===== src/rtl/vram_arbiter_if.sv =====
// VRAM arbiter bus: spectrum writer, display scan and frame-buffer SRAM.
// master drives writer/display/SRAM-read side, slave is the arbiter.
interface vram_arbiter_if #(
  parameter int bw_addr  = 17,
  parameter int bw_color = 15
);
  logic [8:0]          X;
  logic [6:0]          Y;
  logic [bw_color-1:0] Color;
  logic                Screen;
  logic                SWBusy;
  logic                SWClockEn;
  logic                StartLoader;
  logic                VSync;
  logic                DispReq;
  logic [8:0]          DispX;
  logic [6:0]          DispY;
  logic [bw_color-1:0] DispQ;
  logic                DispValid;
  logic                DispScreen;
  logic                DispOverrun;
  logic [bw_addr-1:0]  SRAM_Addr;
  logic [bw_color:0]   SRAM_D;
  logic [bw_color:0]   SRAM_Q;
  logic                SRAM_Doe;
  logic                SRAM_nWE;
  logic                SRAM_nOE;

  modport master (
    output X, Y, Color, Screen, SWBusy,
    output VSync, DispReq, DispX, DispY,
    output SRAM_Q,
    input  SWClockEn, StartLoader,
    input  DispQ, DispValid, DispScreen, DispOverrun,
    input  SRAM_Addr, SRAM_D, SRAM_Doe, SRAM_nWE, SRAM_nOE
  );

  modport slave (
    input  X, Y, Color, Screen, SWBusy,
    input  VSync, DispReq, DispX, DispY,
    input  SRAM_Q,
    output SWClockEn, StartLoader,
    output DispQ, DispValid, DispScreen, DispOverrun,
    output SRAM_Addr, SRAM_D, SRAM_Doe, SRAM_nWE, SRAM_nOE
  );
endinterface


===== src/rtl/vram_arbiter.sv =====
// Double-buffered frame-buffer SRAM arbiter; display reads beat writer.
// Define VRAM_WRITE_FIFO_EN for a 4-entry writer FIFO.
module vram_arbiter #(
  parameter int bw_addr  = 17,
  parameter int bw_color = 15
) (
  input logic           Clock,
  input logic           Reset,
  vram_arbiter_if.slave bus
);

  typedef enum logic [2:0] {
    IDLE, RD1, RD2, WR1, WR2
  } state_t;

  typedef struct packed {
    logic                scr;
    logic [6:0]          y;
    logic [8:0]          x;
    logic [bw_color-1:0] col;
  } pix_t;

  state_t state, state_nx;

  logic               pend;
  logic [bw_addr-1:0] pend_addr;
  logic               rd_req;
  logic [bw_addr-1:0] rd_addr;
  logic               ovr;
  logic [bw_color-1:0] q_r;
  logic               valid_r;

  logic disp_scr;
  logic vs_q;
  logic vs_edge;
  logic edge_q;
  logic sl_r;

  pix_t pix_in;
  pix_t wr_src;
  logic wr_avail;

  logic [bw_addr-1:0] addr_q, addr_d;
  logic [bw_color:0]  d_q, d_d;
  logic               doe_q, doe_d;
  logic               nwe_q, nwe_d;
  logic               noe_q, noe_d;

  logic unused_q_msb;
  assign unused_q_msb = bus.SRAM_Q[bw_color];

  assign pix_in = {bus.Screen, bus.Y, bus.X, bus.Color};

  // A pending slot outranks a fresh request; both use the screen at request time
  assign rd_req  = pend | bus.DispReq;
  assign rd_addr = pend ? pend_addr
                        : {disp_scr, bus.DispY, bus.DispX};

`ifdef VRAM_WRITE_FIFO_EN
  pix_t       fifo [4];
  logic [2:0] wp, rp;
  logic       full, empty;
  logic       push, pop;

  assign full  = (wp[2] != rp[2]) && (wp[1:0] == rp[1:0]);
  assign empty = (wp == rp);
  assign bus.SWClockEn = ~full & ~Reset;
  assign push  = bus.SWClockEn & bus.SWBusy;
  assign pop   = (state_nx == WR1);

  assign wr_avail = ~empty;
  assign wr_src   = fifo[rp[1:0]];

  always_ff @(posedge Clock or posedge Reset) begin
    if (Reset) begin
      wp <= '0;
      rp <= '0;
    end else begin
      if (push) wp <= wp + 3'd1;
      if (pop)  rp <= rp + 3'd1;
    end
  end

  always_ff @(posedge Clock) begin
    if (push) fifo[wp[1:0]] <= pix_in;
  end
`else
  // Accepted pixel goes straight into the SRAM output registers
  assign bus.SWClockEn = ~Reset & ~rd_req &
                         (state == IDLE || state == WR2);
  assign wr_avail = bus.SWClockEn & bus.SWBusy;
  assign wr_src   = pix_in;
`endif

  always_ff @(posedge Clock or posedge Reset) begin
    if (Reset) state <= IDLE;
    else       state <= state_nx;
  end

  always_comb begin
    state_nx = state;
    unique case (state)
      IDLE, WR2: begin
        if (rd_req)        state_nx = RD1;
        else if (wr_avail) state_nx = WR1;
        else               state_nx = IDLE;
      end
      RD1:     state_nx = RD2;
      RD2:     state_nx = IDLE;
      WR1:     state_nx = WR2;
      default: state_nx = IDLE;
    endcase
  end

  always_comb begin
    addr_d = addr_q;
    d_d    = d_q;
    doe_d  = 1'b0;
    nwe_d  = 1'b1;
    noe_d  = 1'b1;
    unique case (state_nx)
      RD1: begin
        addr_d = rd_addr;
        noe_d  = 1'b0;
      end
      RD2: noe_d = 1'b0;
      WR1: begin
        addr_d = {wr_src.scr, wr_src.y, wr_src.x};
        d_d    = {1'b0, wr_src.col};
        doe_d  = 1'b1;
        nwe_d  = 1'b0;
      end
      WR2:     doe_d = 1'b1;
      default: ;
    endcase
  end

  always_ff @(posedge Clock or posedge Reset) begin
    if (Reset) begin
      addr_q <= '0;
      d_q    <= '0;
      doe_q  <= 1'b0;
      nwe_q  <= 1'b1;
      noe_q  <= 1'b1;
    end else begin
      addr_q <= addr_d;
      d_q    <= d_d;
      doe_q  <= doe_d;
      nwe_q  <= nwe_d;
      noe_q  <= noe_d;
    end
  end

  always_ff @(posedge Clock or posedge Reset) begin
    if (Reset) begin
      pend      <= 1'b0;
      pend_addr <= '0;
      ovr       <= 1'b0;
      q_r       <= '0;
      valid_r   <= 1'b0;
    end else begin
      valid_r <= (state == RD2);
      if (state == RD2) begin
        q_r  <= bus.SRAM_Q[bw_color-1:0];
        pend <= 1'b0;
      end
      if (bus.DispReq) begin
        if (pend) begin
          ovr <= 1'b1;
        end else begin
          pend      <= 1'b1;
          pend_addr <= {disp_scr, bus.DispY, bus.DispX};
        end
      end
    end
  end

  assign vs_edge = bus.VSync & ~vs_q;

  always_ff @(posedge Clock or posedge Reset) begin
    if (Reset) begin
      vs_q     <= 1'b0;
      edge_q   <= 1'b0;
      sl_r     <= 1'b0;
      disp_scr <= 1'b0;
    end else begin
      vs_q   <= bus.VSync;
      edge_q <= vs_edge;
      sl_r   <= edge_q;
      if (vs_edge) disp_scr <= ~bus.Screen;
    end
  end

  assign bus.StartLoader = sl_r;
  assign bus.DispQ       = q_r;
  assign bus.DispValid   = valid_r;
  assign bus.DispScreen  = disp_scr;
  assign bus.DispOverrun = ovr;
  assign bus.SRAM_Addr   = addr_q;
  assign bus.SRAM_D      = d_q;
  assign bus.SRAM_Doe    = doe_q;
  assign bus.SRAM_nWE    = nwe_q;
  assign bus.SRAM_nOE    = noe_q;

endmodule


===== src/flat_wrapper.sv =====
// flat-port wrapper written by rule: the top's interface ports become plain ports
module vram_arbiter_flat 
#(
  parameter int bw_addr  = 17,
  parameter int bw_color = 15
)
  (Clock, Reset, bus_X, bus_Y, bus_Color, bus_Screen, bus_SWBusy, bus_VSync, bus_DispReq, bus_DispX, bus_DispY, bus_SRAM_Q, bus_SWClockEn, bus_StartLoader, bus_DispQ, bus_DispValid, bus_DispScreen, bus_DispOverrun, bus_SRAM_Addr, bus_SRAM_D, bus_SRAM_Doe, bus_SRAM_nWE, bus_SRAM_nOE);
  vram_arbiter_if #(.bw_addr(bw_addr), .bw_color(bw_color)) bus_i ();
  input logic Clock;
  input logic Reset;
  input wire logic [$bits(bus_i.X)-1:0] bus_X;
  input wire logic [$bits(bus_i.Y)-1:0] bus_Y;
  input wire logic [$bits(bus_i.Color)-1:0] bus_Color;
  input wire logic [$bits(bus_i.Screen)-1:0] bus_Screen;
  input wire logic [$bits(bus_i.SWBusy)-1:0] bus_SWBusy;
  input wire logic [$bits(bus_i.VSync)-1:0] bus_VSync;
  input wire logic [$bits(bus_i.DispReq)-1:0] bus_DispReq;
  input wire logic [$bits(bus_i.DispX)-1:0] bus_DispX;
  input wire logic [$bits(bus_i.DispY)-1:0] bus_DispY;
  input wire logic [$bits(bus_i.SRAM_Q)-1:0] bus_SRAM_Q;
  output wire logic [$bits(bus_i.SWClockEn)-1:0] bus_SWClockEn;
  output wire logic [$bits(bus_i.StartLoader)-1:0] bus_StartLoader;
  output wire logic [$bits(bus_i.DispQ)-1:0] bus_DispQ;
  output wire logic [$bits(bus_i.DispValid)-1:0] bus_DispValid;
  output wire logic [$bits(bus_i.DispScreen)-1:0] bus_DispScreen;
  output wire logic [$bits(bus_i.DispOverrun)-1:0] bus_DispOverrun;
  output wire logic [$bits(bus_i.SRAM_Addr)-1:0] bus_SRAM_Addr;
  output wire logic [$bits(bus_i.SRAM_D)-1:0] bus_SRAM_D;
  output wire logic [$bits(bus_i.SRAM_Doe)-1:0] bus_SRAM_Doe;
  output wire logic [$bits(bus_i.SRAM_nWE)-1:0] bus_SRAM_nWE;
  output wire logic [$bits(bus_i.SRAM_nOE)-1:0] bus_SRAM_nOE;
  assign bus_i.X = bus_X;
  assign bus_i.Y = bus_Y;
  assign bus_i.Color = bus_Color;
  assign bus_i.Screen = bus_Screen;
  assign bus_i.SWBusy = bus_SWBusy;
  assign bus_i.VSync = bus_VSync;
  assign bus_i.DispReq = bus_DispReq;
  assign bus_i.DispX = bus_DispX;
  assign bus_i.DispY = bus_DispY;
  assign bus_i.SRAM_Q = bus_SRAM_Q;
  assign bus_SWClockEn = bus_i.SWClockEn;
  assign bus_StartLoader = bus_i.StartLoader;
  assign bus_DispQ = bus_i.DispQ;
  assign bus_DispValid = bus_i.DispValid;
  assign bus_DispScreen = bus_i.DispScreen;
  assign bus_DispOverrun = bus_i.DispOverrun;
  assign bus_SRAM_Addr = bus_i.SRAM_Addr;
  assign bus_SRAM_D = bus_i.SRAM_D;
  assign bus_SRAM_Doe = bus_i.SRAM_Doe;
  assign bus_SRAM_nWE = bus_i.SRAM_nWE;
  assign bus_SRAM_nOE = bus_i.SRAM_nOE;
  vram_arbiter #(.bw_addr(bw_addr), .bw_color(bw_color)) u_core (.Clock(Clock), .Reset(Reset), .bus(bus_i));
endmodule

===== config.mk =====
export PLATFORM = ihp-sg13g2
export DESIGN_NAME = vram_arbiter_flat
export DESIGN_NICKNAME = d
export VERILOG_FILES = /design/src/rtl/vram_arbiter_if.sv /design/src/rtl/vram_arbiter.sv /design/src/flat_wrapper.sv
export SDC_FILE = /design/constraint.sdc
export NUM_CORES = 1
export LEC_CHECK = 0
export BUFFER_PORTS_ARGS = -buffer_cell sg13g2_buf_4
export CAP_MARGIN = 20
export CELL_PAD_IN_SITES_DETAIL_PLACEMENT = 1
export CELL_PAD_IN_SITES_GLOBAL_PLACEMENT = 1
export CORE_ASPECT_RATIO = 0.8
export CORE_MARGIN = 20
export CORE_UTILIZATION = 35
export CTS_CLUSTER_DIAMETER = 60
export DETAILED_ROUTE_END_ITERATION = 8
export GPL_ROUTABILITY_DRIVEN = 1
export PLACE_DENSITY_LB_ADDON = 0.05
export SETUP_SLACK_MARGIN = 0.5
export SLEW_MARGIN = 20
export SYNTH_ARGS = -nofsm -noshare
export SYNTH_HDL_FRONTEND = slang
export SYNTH_SLANG_ARGS = --single-unit

===== constraint.sdc =====
create_clock -name Clock -period 3.1 [get_ports Clock]
set_input_delay 0.31 -clock Clock [delete_from_list [all_inputs] [get_ports Clock]]
set_output_delay 0.31 -clock Clock [all_outputs]
set_load 0.005 [all_outputs]

==> impl_metrics.env <==
export IMPL_drive_above_1_share_pct=41.1
export IMPL_power_leakage_nw=570
export IMPL_die_area_um2=29500
export IMPL_io_pins=125
export IMPL_hold_ws_ns=0.107
export IMPL_maxCapViolCount=0
export IMPL_route_detailed_drc=0
export IMPL_vias=2087
export IMPL_cp_arrival_ns=1.74
export IMPL_mappedNetlistArea_um2=6070
export IMPL_setup_tns_ns=0
export IMPL_rows=30
export IMPL_first_iter_violations=32
export IMPL_wire_per_inst_um=34.4
export IMPL_synthDominantCellAreaShare_pct=62.2
export IMPL_start_util_pct=36.4
export IMPL_cts_tree="done"
export IMPL_die_x_um=187
export IMPL_cts_max_path_buffers=2
export IMPL_timing_final_ws_setup_ns=1.53
export IMPL_clkSinkCount=77
export IMPL_hold_violations=0
export IMPL_yosys_warnings=1
export IMPL_grt_pass1_wl_mm=19.3
export IMPL_track_usage_pct=6.01
export IMPL_cp_cell_sequence="buf_1 -> nor4_2 -> and2_2 -> nand2_2 -> buf_1 -> buf_1 -> mux2_1"
export IMPL_syn_avg_cell_area_um2=28.8
export IMPL_cts_setup_buffers=0
export IMPL_grt_util_metal3_pct=10.5
export IMPL_antenna_found_initial=0
export IMPL_fin_crit_sh_pct=50.7
export IMPL_synth_cell_types=22
export IMPL_finalNetCount=433
export IMPL_drv_slew=0
export IMPL_synth_top_area_cell="dfrbpq_1"
export IMPL_cts_made_buffers=17
export IMPL_routed_wl_mm=12.6
export IMPL_place_ws_ns=1.47
export IMPL_fin_util_pct=51.0
export IMPL_relSlewSlack_pct=89.0
export IMPL_crit_fanout=8
export IMPL_crit_type="reg -> reg"
export IMPL_synth_compound_area_share_pct=0.957
export IMPL_grt_setup_unrepaired="false"
export IMPL_finalSetupViolCount=0
export IMPL_cts_root_buf="buf_8"
export IMPL_drt_pass1_iterations=4
export IMPL_power_density_nw_per_um2=527
export IMPL_grt_use_metal4_pct=0
export IMPL_synth_area_mux_share_pct=29.5
export IMPL_port_buffers=122
export IMPL_ctsHoldBuffers=0
export IMPL_area_growth_pct=40.1
export IMPL_final_cells=365
export IMPL_synth_comb_area_leader="multiplexers"
export IMPL_synth_area_top_cells="dfrbpq_1, mux2_1, buf_16"
export IMPL_insertion_delay_ns=0.29
export IMPL_dp_hpwl_mm=9.97
export IMPL_place_congestion=0.593
export IMPL_busiest_layer="Metal2"
export IMPL_fin_crit_ns=1.57
export IMPL_min_path_type="in -> reg"
export IMPL_violations="fanout limit"
export IMPL_post_place_cells=345
export IMPL_fin_skew_ns=0.0107
export IMPL_n_fill_cell=969
export IMPL_path_clk_slew_ns=0.03
export IMPL_worst_pin_slew_ns=0.275
export IMPL_grt_max_degree=17
export IMPL_synth_simple_area_share_pct=2.12
export IMPL_cp_start_kind="register"
export IMPL_status="finished, violations left"
export IMPL_synth_seq_cells=77
export IMPL_grt_pass1_vias=2588
export IMPL_crit_top_cell="buf_1"
export IMPL_synthCells=211
export IMPL_crit_slowest_cell="dfrbpq_1"
export IMPL_grt_ovfl_total=0
export IMPL_cpPeakStageDelay_ns=0.32
export IMPL_vias_per_cell=5.72
export IMPL_cts_resized=0
export IMPL_antenna_left=0
export IMPL_die_height_um=158
export IMPL_num_antenna_cells=0
export IMPL_clock_fmax_mhz=636
export IMPL_h_tree_depth=4
export IMPL_synth_nets=280
export IMPL_peakVddDrop_mv=6.34
export IMPL_end_kind="register"
export IMPL_seq_area_frac_synth_pct=62.2
export IMPL_drv_fanout=1
export IMPL_required_ns=3.27
export IMPL_synth_xor_area_share_pct=0
export IMPL_taps=0
export IMPL_core_um2=16700
export IMPL_grt_use_metal2_pct=14.0
[layout make-up]
cell class,count,area [um2],area share [%]
Sequential cell,77,3770,44.4
Multi-Input combinational cell,116,1980,23.2
Timing Repair Buffer,146,1950,22.9
Clock buffer,17,749,8.82
Inverter,5,32.7,0.384
Clock inverter,3,16.3,0.192
Tie cell,1,7.26,0.0854
[where the power goes]
group,switching [mW],total [mW],internal [mW]
clock network,0.325,1.10,0.773
registers,0.168,2.15,1.98
logic,0.364,1.23,0.865
total,0.857,4.48,3.62
[worst max-delay path, delay by kind of cell (launching register included)]
family	cells	cell delay (ns)
DFF	1	0.32
buffers and inverters	3	0.67
muxes	1	0.21
and+or+nand+nor	3	0.24
[flip-flops by register name, indices dropped and copies added, names as in the netlist]
register	count
u_core.bus.DispOverrun	1
u_core.bus.DispQ	15
u_core.bus.DispScreen	1
u_core.bus.DispValid	1
u_core.bus.SRAM_Addr	17
u_core.bus.SRAM_D	15
u_core.bus.SRAM_Doe	1
u_core.bus.SRAM_nOE	1
u_core.bus.SRAM_nWE	1
u_core.bus.StartLoader	1
u_core.edge_q	1
u_core.pend	1
u_core.pend_addr	17
u_core.state	3
u_core.vs_q	1
[cell usage after synthesis]
library cell  instances
buf_16                3
a21o_1                1
mux2_2                6
nor4_2                1
or3_1                 1
inv_1                 4
mux2_1               92
nor2_1                3
buf_1                 2
nor3_2                1
buf_4                 4
dfrbpq_1             77
nand2b_1              2
and2_2                1
o21ai_1               3
nand2_1               1
nor2b_1               1
tielo                 1
buf_8                 3
nand2_2               1
inv_4                 1
a21oi_1               2
[worst paths after layout]
kind	startpoint	endpoint	slack [ns]	cells past startpoint
worst max-delay path	u_core.pend	u_core.bus.SRAM_D[1]	1.53	7
worst min-delay path	bus_VSync	u_core.vs_q	0.11	1
worst max register to register	u_core.pend	u_core.bus.SRAM_D[1]	1.53	7
worst min register to register	u_core.edge_q	u_core.bus.StartLoader	0.19	0
max in group asynchronous	Reset	u_core.bus.DispValid	2.21	4
min in group asynchronous	Reset	u_core.bus.SRAM_D[11]	0.35	2
[cells in the final DEF, fill, tap and decap left out]
| cell | instances |
|---|---|
| mux2_2 | 6 |
| a21o_1 | 1 |
| buf_1 | 24 |
| and2_2 | 1 |
| buf_16 | 16 |
| nor2b_1 | 1 |
| tielo | 1 |
| a21oi_1 | 2 |
| nand2_1 | 1 |
| nor2_1 | 3 |
| nand2_2 | 1 |
| mux2_1 | 92 |
| or3_1 | 1 |
| buf_4 | 122 |
| o21ai_1 | 3 |
| nor4_2 | 1 |
| dfrbpq_1 | 77 |
| nor3_2 | 1 |
| inv_1 | 7 |
| buf_8 | 1 |
| nand2b_1 | 2 |
| inv_4 | 1 |
[metrics by stage]
stage | power (mW) | cell area, um2
floorplan | 2.87 | 6070
global placement | 3.41 | 7730
detailed placement | 3.42 | 7730
CTS | 4.55 | 8500
global route | 4.69 | 8500
finish | 4.48 | 8500
[cells by family after synthesis]
| family | Yosys count |
|---|---|
| mux | 98 |
| flops | 77 |
| buf+inv | 17 |
| simple gates | 12 |
| compound gates | 6 |
| other cells | 1 |
[per-layer routing]
metal / up-vias / wire length, um
Metal3: 0 / 6080
Metal4: 0 / 0
Metal5: - / 0
Metal2: 969 / 6490
Metal1: 1118 / -
Note: power is estimated with default switching activity, not from simulation.
